--- src/rtl/mc_pkg.sv ---
// Shared encodings for the multi-cycle MIPS-subset core.
// Opcodes, functs, FSM states and ALU operations.
package mc_pkg;

  localparam logic [5:0] OP_RTYPE = 6'h00;
  localparam logic [5:0] OP_J     = 6'h02;
  localparam logic [5:0] OP_BEQ   = 6'h04;
  localparam logic [5:0] OP_BNE   = 6'h05;
  localparam logic [5:0] OP_ADDI  = 6'h08;
  localparam logic [5:0] OP_LW    = 6'h23;
  localparam logic [5:0] OP_SW    = 6'h2b;
  localparam logic [5:0] OP_HALT  = 6'h3f;

  localparam logic [5:0] FN_SLLV = 6'h04;
  localparam logic [5:0] FN_SRLV = 6'h06;
  localparam logic [5:0] FN_ADD  = 6'h20;
  localparam logic [5:0] FN_SUB  = 6'h22;
  localparam logic [5:0] FN_AND  = 6'h24;
  localparam logic [5:0] FN_OR   = 6'h25;
  localparam logic [5:0] FN_SLT  = 6'h2a;

  typedef enum logic [2:0] {
    S_IF, S_ID, S_EX, S_MEM, S_WB, S_HALT
  } state_t;

  typedef enum logic [2:0] {
    ALU_ADD, ALU_SUB, ALU_AND, ALU_OR,
    ALU_SLT, ALU_SLL, ALU_SRL, ALU_NOP
  } alu_op_t;

endpackage

--- src/rtl/m_regfile_rn.sv ---
// 32x32 register file, two async reads, one sync write.
// Register 0 reads as zero and ignores writes.
module m_regfile_rn (
  input  logic        w_clk,
  input  logic        w_rst_n,
  input  logic [4:0]  w_ra1,
  input  logic [4:0]  w_ra2,
  input  logic        w_we,
  input  logic [4:0]  w_wa,
  input  logic [31:0] w_wd,
  output logic [31:0] w_rd1,
  output logic [31:0] w_rd2
);

  logic [31:0] r_mem [32];

  // write port; r0 never takes a write
  always_ff @(posedge w_clk or negedge w_rst_n) begin
    if (!w_rst_n) begin
      for (int i = 0; i < 32; i++) r_mem[i] <= '0;
    end else if (w_we && (w_wa != 5'd0)) begin
      r_mem[w_wa] <= w_wd;
    end
  end

  // read ports with r0 forced to zero
  always_comb begin
    w_rd1 = (w_ra1 == 5'd0) ? 32'd0 : r_mem[w_ra1];
    w_rd2 = (w_ra2 == 5'd0) ? 32'd0 : r_mem[w_ra2];
  end

endmodule

--- src/rtl/m_proc_mc.sv ---
// Multi-cycle MIPS-subset core: IF/ID/EX/MEM/WB/HALT.
// Instruction and data memories via req/ack handshakes.
module m_proc_mc #(
  parameter int          IMEM_AW  = 11,
  parameter int          DMEM_AW  = 11,
  parameter logic [31:0] RESET_PC = 32'h0,
  parameter int          LED_REG  = 30
) (
  input  logic               w_clk,
  input  logic               w_rst_n,
  output logic               w_imem_req,
  output logic [IMEM_AW-1:0] w_imem_addr,
  input  logic               w_imem_ack,
  input  logic [31:0]        w_imem_rdata,
  output logic               w_dmem_req,
  output logic               w_dmem_we,
  output logic [DMEM_AW-1:0] w_dmem_addr,
  output logic [31:0]        w_dmem_wdata,
  input  logic               w_dmem_ack,
  input  logic [31:0]        w_dmem_rdata,
  output logic [31:0]        r_led,
  output logic               w_halt
);
  import mc_pkg::*;

  state_t      state_q, state_d;
  logic [31:0] pc_q, ir_q, rs_q, rt_q, imm_q;
  logic [31:0] pc4_q, tpc_q, rslt_q, ld_q;
  logic        take_q;

  alu_op_t     alu_op;
  logic        use_imm, wr_en, is_lw, is_sw;
  logic        is_beq, is_bne, is_j, is_halt, is_mem;
  logic [4:0]  dst;
  logic [31:0] imm_x, alu_b, alu_y, npc, wb_data;
  logic [31:0] rf_rd1, rf_rd2;
  logic        rf_we;

  m_regfile_rn u_rf (
    .w_clk   (w_clk),
    .w_rst_n (w_rst_n),
    .w_ra1   (ir_q[25:21]),
    .w_ra2   (ir_q[20:16]),
    .w_we    (rf_we),
    .w_wa    (dst),
    .w_wd    (wb_data),
    .w_rd1   (rf_rd1),
    .w_rd2   (rf_rd2)
  );

  // instruction decode from the latched IR
  always_comb begin
    alu_op  = ALU_NOP;
    use_imm = 1'b0;
    wr_en   = 1'b0;
    dst     = ir_q[15:11];
    is_lw   = 1'b0;
    is_sw   = 1'b0;
    is_beq  = 1'b0;
    is_bne  = 1'b0;
    is_j    = 1'b0;
    is_halt = 1'b0;
    unique case (1'b1)
      ir_q[31:26] == OP_RTYPE: begin
        wr_en = 1'b1;
        case (ir_q[5:0])
          FN_ADD:  alu_op = ALU_ADD;
          FN_SUB:  alu_op = ALU_SUB;
          FN_AND:  alu_op = ALU_AND;
          FN_OR:   alu_op = ALU_OR;
          FN_SLT:  alu_op = ALU_SLT;
          FN_SLLV: alu_op = ALU_SLL;
          FN_SRLV: alu_op = ALU_SRL;
          default: wr_en  = 1'b0;
        endcase
      end
      ir_q[31:26] == OP_ADDI: begin
        alu_op  = ALU_ADD;
        use_imm = 1'b1;
        wr_en   = 1'b1;
        dst     = ir_q[20:16];
      end
      ir_q[31:26] == OP_LW: begin
        alu_op  = ALU_ADD;
        use_imm = 1'b1;
        wr_en   = 1'b1;
        dst     = ir_q[20:16];
        is_lw   = 1'b1;
      end
      ir_q[31:26] == OP_SW: begin
        alu_op  = ALU_ADD;
        use_imm = 1'b1;
        is_sw   = 1'b1;
      end
      ir_q[31:26] == OP_BEQ:  is_beq  = 1'b1;
      ir_q[31:26] == OP_BNE:  is_bne  = 1'b1;
      ir_q[31:26] == OP_J:    is_j    = 1'b1;
      ir_q[31:26] == OP_HALT: is_halt = 1'b1;
      default: ;
    endcase
  end

  assign is_mem = is_lw | is_sw;
  assign imm_x  = {{16{ir_q[15]}}, ir_q[15:0]};

  // ALU on the operands latched in ID
  always_comb begin
    alu_y = '0;
    alu_b = use_imm ? imm_q : rt_q;
    case (alu_op)
      ALU_ADD: alu_y = rs_q + alu_b;
      ALU_SUB: alu_y = rs_q - alu_b;
      ALU_AND: alu_y = rs_q & alu_b;
      ALU_OR:  alu_y = rs_q | alu_b;
      ALU_SLT: alu_y = {31'd0, $signed(rs_q) < $signed(alu_b)};
      ALU_SLL: alu_y = rt_q << rs_q[4:0];
      ALU_SRL: alu_y = rt_q >> rs_q[4:0];
      default: alu_y = '0;
    endcase
  end

  // next-pc selection and write-back data
  always_comb begin
    npc = pc4_q;
    if (take_q) npc = tpc_q;
    else if (is_j) npc = {pc4_q[31:28], ir_q[25:0], 2'b00};
    wb_data = is_lw ? ld_q : rslt_q;
    rf_we   = (state_q == S_WB) && wr_en;
  end

  // state register
  always_ff @(posedge w_clk or negedge w_rst_n) begin
    if (!w_rst_n) state_q <= S_IF;
    else          state_q <= state_d;
  end

  // next state and handshake outputs; reqs gated by reset
  always_comb begin
    state_d      = state_q;
    w_imem_req   = 1'b0;
    w_dmem_req   = 1'b0;
    w_halt       = 1'b0;
    case (state_q)
      S_IF: begin
        w_imem_req = w_rst_n;
        if (w_imem_ack) state_d = S_ID;
      end
      S_ID: state_d = S_EX;
      S_EX: state_d = S_MEM;
      S_MEM: begin
        w_dmem_req = w_rst_n && is_mem;
        if (!is_mem || w_dmem_ack) state_d = S_WB;
      end
      S_WB:   state_d = is_halt ? S_HALT : S_IF;
      S_HALT: w_halt = 1'b1;
      default: state_d = S_IF;
    endcase
  end

  assign w_imem_addr  = pc_q[IMEM_AW+1:2];
  assign w_dmem_addr  = rslt_q[DMEM_AW+1:2];
  assign w_dmem_we    = is_sw;
  assign w_dmem_wdata = rt_q;

  // datapath registers advanced per state
  always_ff @(posedge w_clk or negedge w_rst_n) begin
    if (!w_rst_n) begin
      pc_q   <= RESET_PC;
      ir_q   <= '0;
      rs_q   <= '0;
      rt_q   <= '0;
      imm_q  <= '0;
      pc4_q  <= '0;
      tpc_q  <= '0;
      rslt_q <= '0;
      ld_q   <= '0;
      take_q <= 1'b0;
      r_led  <= '0;
    end else begin
      case (state_q)
        S_IF: if (w_imem_ack) ir_q <= w_imem_rdata;
        S_ID: begin
          rs_q  <= rf_rd1;
          rt_q  <= rf_rd2;
          imm_q <= imm_x;
          pc4_q <= pc_q + 32'd4;
          tpc_q <= pc_q + 32'd4 + {imm_x[29:0], 2'b00};
        end
        S_EX: begin
          rslt_q <= alu_y;
          take_q <= (is_beq && (rs_q == rt_q)) ||
                    (is_bne && (rs_q != rt_q));
        end
        S_MEM: if (is_lw && w_dmem_ack) ld_q <= w_dmem_rdata;
        S_WB: begin
          if (!is_halt) pc_q <= npc;
          if (rf_we && (dst != 5'd0) && (dst == 5'(LED_REG)))
            r_led <= wb_data;
        end
        default: ;
      endcase
    end
  end

endmodule

--- config.mk ---
export PLATFORM = asap7
export DESIGN_NAME = m_proc_mc
export DESIGN_NICKNAME = d
export VERILOG_FILES = /design/src/rtl/mc_pkg.sv /design/src/rtl/m_regfile_rn.sv /design/src/rtl/m_proc_mc.sv
export SDC_FILE = /design/constraint.sdc
export NUM_CORES = 2
export LEC_CHECK = 0
export ABC_AREA = 1
export BUFFER_PORTS_ARGS = -buffer_cell BUFx4_ASAP7_75t_R
export CORE_UTILIZATION = 50
export CORNER = TC
export DETAILED_ROUTE_END_ITERATION = 8
export PLACE_DENSITY = 0.73
export REMOVE_ABC_BUFFERS = 1
export SYNTH_ARGS = -nofsm -noshare
export SYNTH_HDL_FRONTEND = slang
export SYNTH_SLANG_ARGS = --single-unit
--- constraint.sdc ---
# times in ps, capacitances in fF
create_clock -name w_clk -period 1770 [get_ports w_clk]
set_input_delay 177 -clock w_clk [delete_from_list [all_inputs] [get_ports w_clk]]
set_output_delay 177 -clock w_clk [all_outputs]
set_load 0.5 [all_outputs]
---- After elaboration in Yosys (flattened, before gate mapping) ----
Index checks and enable logic that the tools add are counted.
operators by class
  $add $sub $neg .......................... 4
  magnitude comparators ................... 5
  eq/ne operators ......................... 30
  shift operators ......................... 2
  mux-type cells .......................... 35
  bitwise operators ....................... 8
  reduce and logical (&&, ||, !) cells .... 25
operators with widths
  operator               number
  $bwmux 1024            1
  $bmux 32 s5            2
  $mux 32                10
  $pmux 32 s7            1
  $demux 32 s5           1
  $add 32x32->32         2
  $eq 6x6->1 const B     8
  $add 32x3->32 const B  1
  $and 32x32->32         1
  $eq 32x32->1           1
  $lt 32x32->1           1
  $ne 32x32->1           1
  $or 32x32->32          1
  $shl 32x5->32          1
  $shr 32x5->32          1
  $sub 32x32->32         1
  $mux 28                1
  $eq 6x3->1 const B     4
  $pmux 3 s7             1
  $ge 6x6->1 const B     3
  $not 5->6              3
  $pmux 3 s6             1
  $eq 3x3->1 const B     5
  $eq 3x2->1 const B     4
  25 further kinds       53
word-level totals
  register bits ........................... 1332
  input port bits ......................... 68
  output and inout port bits .............. 90
  logic and storage cells ................. 153

---- Longest topological paths before layout ----
  word-level depth ........................ 9
  gate-level depth with buffers ........... 23
  mapped depth without buffers ............ 22

---- By module ----
Synthesis repeated with hierarchy kept, for this count alone.
second synthesis, totals
  cell total of the unflattened synthesis .. 11175
  area total of the unflattened synthesis .. 1375.156 sq um
modules (own cells, without submodules)
  module        times used  cells each  area an instance (sq um)  seq. area each (sq um)
  m_regfile_rn  1           8111        1018.807                  376.047
  m_proc_mc     1           3064        356.350                   92.875

---- Least setup slack after synthesis ----
No wires, ideal clock.
  kind .................................... reg2reg
  from .................................... reg ir_q[31]
  to ...................................... reg rslt_q[0]
  setup time .............................. 24.5 ps
  data arrival time ....................... 577.4 ps
  required time ........................... 1745.5 ps
  slack ................................... 1168.2 ps
  stages on the path, launching flop included .. 23
  buffers on the path ..................... 1
  clock period less this slack ............ 601.8 ps
  cells stage by stage .................... DFFASRHQNx1 NAND2x2 NOR2x1 NAND2x2 NAND2x2 NAND2x2 BUFx6f AOI21x1 INVx2 NAND2x2 NAND2x1 NOR2x1 INVx1 NOR2x1 AND2x2 OAI21x1 NAND2x1 AO221x1 FAx1 AND3x1 AO221x1 AOI211x1 AOI21x1
between the ends
  word-level cells in the longest chain between the ends .. 6
  elaborated cells between the ends (all ways) .. 21
  classes of those cells .................. 2 x add/sub; 1 x order compare; 9 x eq/ne; 4 x mux; 2 x bitwise; 3 x reduce/logical
RTL lines
  element                                 RTL line          source
  from (decl)                             m_proc_mc.sv:27   logic [31:0] pc_q, ir_q, rs_q, rt_q, imm_q;
  from (signal assigned)                  m_proc_mc.sv:181  S_IF: if (w_imem_ack) ir_q <= w_imem_rdata;
  $eq 6x4->1 (tied with other cells)      m_proc_mc.sv:77   ir_q[31:26] == OP_ADDI: begin
  $reduce_or 3->1 (no source line)        --
  $mux 1                                  m_proc_mc.sv:63   unique case (1'b1)
  $mux 32                                 m_proc_mc.sv:109  alu_b = use_imm ? imm_q : rt_q;
  $sub 32x32->32 (tied with other cells)  m_proc_mc.sv:112  ALU_SUB: alu_y = rs_q - alu_b;
  $pmux 32 s7 (*)                         m_proc_mc.sv:110  case (alu_op)
  to (signal assigned)                    m_proc_mc.sv:190  rslt_q <= alu_y;
  to (decl)                               m_proc_mc.sv:28   logic [31:0] pc4_q, tpc_q, rslt_q, ld_q;
Mark *: on every way between the ends. The rest lies on a longest branch, timed or not.
A chain may end at the register's enable or synchronous reset.

---- Worst setup path in the final report ----
  from .................................... reg ir_q[29]
  to ...................................... reg rslt_q[31]
between the ends
  word-level cells in the longest chain between the ends .. 6
  elaborated cells between the ends (all ways) .. 20
  classes of those cells .................. 2 x add/sub; 9 x eq/ne; 4 x mux; 2 x bitwise; 3 x reduce/logical
RTL lines
  element                                 RTL line
  $eq 6x4->1 (tied with other cells)      m_proc_mc.sv:77
  $reduce_or 3->1 (no source line)        --
  $mux 1                                  m_proc_mc.sv:63
  $mux 32                                 m_proc_mc.sv:109
  $sub 32x32->32 (tied with other cells)  m_proc_mc.sv:112
  $pmux 32 s7 (*)                         m_proc_mc.sv:110
Marks and branches as above.

==> flow_summary_export.csv <==
group,metric,value,unit
route,vias,100000,
sta,fin_setup_tns,0,ps
route,drtPass1Iterations,6,
route,remaining_drc_errors,0,
route,dr_wl_m3,18400,um
worst_hold_path,holdPathEnd,"tpc_q[2]",
sta,worst_pin_slew,439,ps
placed_design,dp.cells,10800,
floorplanning,fp-row-count,182,
sta,slew-limit-headroom,-37.1,%
floorplanning,fp.dieH,51.5,um
synthesis,async_flop_share,100,%
worst_hold_path,hold_path_depth,1,
cts,clock_path_buffers,3,
synthesis,syn_inst,9718,
sta,setup_viol,0,
power_and_ir_drop,leakage,0.968,uW
sta,fmax,1.01,GHz
placed_design,place_area,1250,sq um
cts,cts_setup_buffers,0,
worst_hold_path,hold_class,"reg -> reg",
layout,final_layout_size_suffix_gt1_share,13.0,%
synthesis,netlist_area,1220,sq um
layout,layoutNonFillerInstCount,10900,
floorplanning,io_pins,158,
floorplanning,start_util,50.4,%
global_route,grt_pass1_wl,54900,um
global_route,grtUsageTotal,16.9,%
sta,layout_setup_ws,780,ps
global_route,grt-ovfl-total,0,
placed_design,gp_congestion,0.693,
cts,cts_tree,"done",
route,drt-m2-wl,11400,um
placed_design,numPortBuffers,157,
synthesis,ys_warn_count,1,
sta,finalHoldViolations,0,
synthesis,synthTopCellsByArea,"DFFASRHQNx1 (37%), AO21x1 (20%), NOR2x1 (9.6%), NAND2x1 (5.4%), BUFx2 (5.2%)",
run_status,status,"finished, violations left",
critical_path,r2r_cells,22,
synthesis,yosysSeqAreaShare,37.3,%
floorplanning,die_w,51.5,um
sta,rsz0062_at_grt,"no",
cts,h-tree-depth,3,
cts,post_cts_resized,0,
layout,antenna_cells,0,
cts,cts_made_buffers,68,
layout,syn_to_final_growth,5.88,%
route,drt_iter0_drc,2897,
critical_path,cp-end-kind,"flop",
critical_path,reg2reg_slack,780,ps
critical_path,crit-reg2reg-launch,"ir_q[29]",
route,antenna_left,0,
cts,ctsHoldBuffers,0,
layout,finalInstanceArea,1300,sq um
cts,clkTransAtPathRegs,19,ps
synthesis,synth_cell_types,43,
sta,finalCriticalPeriod,990,ps
power_and_ir_drop,max-vdd-ir-drop,2490,uV
route,wl_per_cell,3.56,um
route,drt_wl_total,38800,um
placed_design,pre_cts_ws,817,ps
synthesis,synth_top_area_share,37.3,%
sta,finalHoldWorstSlack,56.3,ps
layout,nNetsFinal,10500,
synthesis,avgSynthCellArea,0.126,sq um
sta,period_share,55.9,%
cts,cts-root-buf,"BUFx16f",
critical_path,cp_max_fo,41,
global_route,grt_max_degree,140,
floorplanning,die-area,2650,sq um
critical_path,r2r-end,"rslt_q[31]",
floorplanning,core,2430,sq um
synthesis,yosys.area.top_type,"DFFASRHQNx1",
route,vias_per_cell,9.19,
job,cap_violations,0,
placed_design,hpwl,24100,um
worst_hold_path,hp-start,"tpc_q[2]",
synthesis,synth-main-ff-cell,"DFFASRHQNx1",
cts,clock_latency,105,ps
route,wl_m4,7410,um
critical_path,worstPathArrival,1069,ps
sta,skew,13.7,ps
critical_path,worstPathRequired,1849,ps
critical_path,start_kind,"flop",
sta,slew_viol_final,93,
run_status,violations,"slew limit",
global_route,grt_pass1_vias,84500,
cts,cts.sinks,1205,
synthesis,synth-seq-cells,1205,
power_and_ir_drop,powerDensity,3300,nW/um^2
critical_path,worstSetupPathType,"reg -> reg",
## per-stage QoR
step                      util, %  total power, uW
after detailed placement     51.7             3430
after global placement       51.7             3410
final                        53.4             4280
after global routing         53.4             4360
after CTS                    53.2             4180
after floorplan                 -             3430
## synthesized netlist by cell type (28+ instances only)
library cell,number
OAI21x1,274
AND3x1,95
DFFASRHQNx1,1205
AO21x1,2860
NAND2x1,752
AO221x1,68
AO22x1,57
NOR2x2,34
INVx1,518
NAND2x2,30
OR3x1,28
AND2x2,227
XOR2x2,32
AOI21x1,327
NOR2x1,1347
AO32x1,190
BUFx2,878
NAND3x1,74
OA21x2,526
## layer usage
layer	up-vias	part of all wire, %	GRT usage [%]
M6	24	0.11	0.113
M2	55000	29	38.5
M1	33200	-	-
M5	37	3.8	4.22
M3	10900	47	33.7
M4	964	19	6.55
M7	-	0.23	0.253
## cells by family after synthesis
family,after synthesis,synth area share (%)
flip-flops,1205,37.3
buffers and inverters,1436,7.41
other,1,0.00357
XOR/XNOR,56,0.735
AND/OR/NAND/NOR,2634,19.7
adder cells (fa/ha/maj),15,0.208
AO/OA/AOI/OAI,4371,34.7
## flip-flops by register name, summed over array words and instances, names as in the netlist
signal,cells
r_led,32
state_q,3
pc4_q,11
w_dmem_wdata,32
imm_q,16
take_q,1
u_rf.r_mem,960
ld_q,32
rs_q,32
tpc_q,11
rslt_q,32
pc_q,11
ir_q,32
## worst max path at each step
stage | startpoint | end | slack (ps) | cells after the start
2_1_floorplan | ir_q[16] | u_rf.r_mem[512] | -3531 | 8
3_3_place_gp | ir_q[29] | rslt_q[31] | 824 | 22
3_5_place_dp | ir_q[29] | rslt_q[31] | 817 | 22
4_1_cts | ir_q[29] | rslt_q[31] | 813 | 22
5_1_grt | ir_q[29] | rslt_q[31] | 757 | 22
6_report | ir_q[29] | rslt_q[31] | 780 | 22
## report_power, final
group	leakage, uW	switching (uW)	internal, uW	total, uW
clock	0.0595	304	457	761
sequential	0.176	96.0	600	696
combinational	0.733	1720	1100	2820
## area by class of cell
class                      count  area, sq um
fill                       12300         1130
multi-input combinational   7076          677
sequential                  1205          457
tie                         1205         52.7
clock buffer                 110         36.2
timing repair buffer         305         35.1
inverter                     527         23.6
tap                          456         13.3
clock inverter                12         1.81
## cell usage in the layout (no fill, tap or decap), drive strengths merged, types with 6 or more instances in the layout
cell type     n
AND4          6
AO221        68
DFFASRHQN  1205
INV         537
OAI21       274
OA21        526
FA            8
XOR2         33
AND3         95
NOR3          8
AOI211       21
AOI22        27
XNOR2        23
MAJ           7
NOR2       1381
AO22         57
OA211         9
AND2        227
OR3          28
NAND3        74
NAND2       782
AOI21       327
AOI221        7
TIEHI      1205
AO21       2860
AND5          6
OR2          21
BUF         415
AO32        190
## worst max-delay path, cell delays in order (launching register included)
cell and delay (ps):
DFFASRHQNx1 82, INVx2 59, NAND2x2 39, INVx2 14
NAND2x2 86, NAND2x2 73, NAND2x2 135, AOI21x1 62
INVx1 35, NAND2x2 26, NAND2x1 34, NOR2x1 18
INVx1 19, NOR2x1 18, AND2x2 25, OAI21x1 11
NAND2x1 17, AO221x1 38, FAx1 58, NOR2x1 21
AOI21x1 16, AND3x1 27, AOI21x1 13
Note: power is estimated with default switching activity, not from simulation.
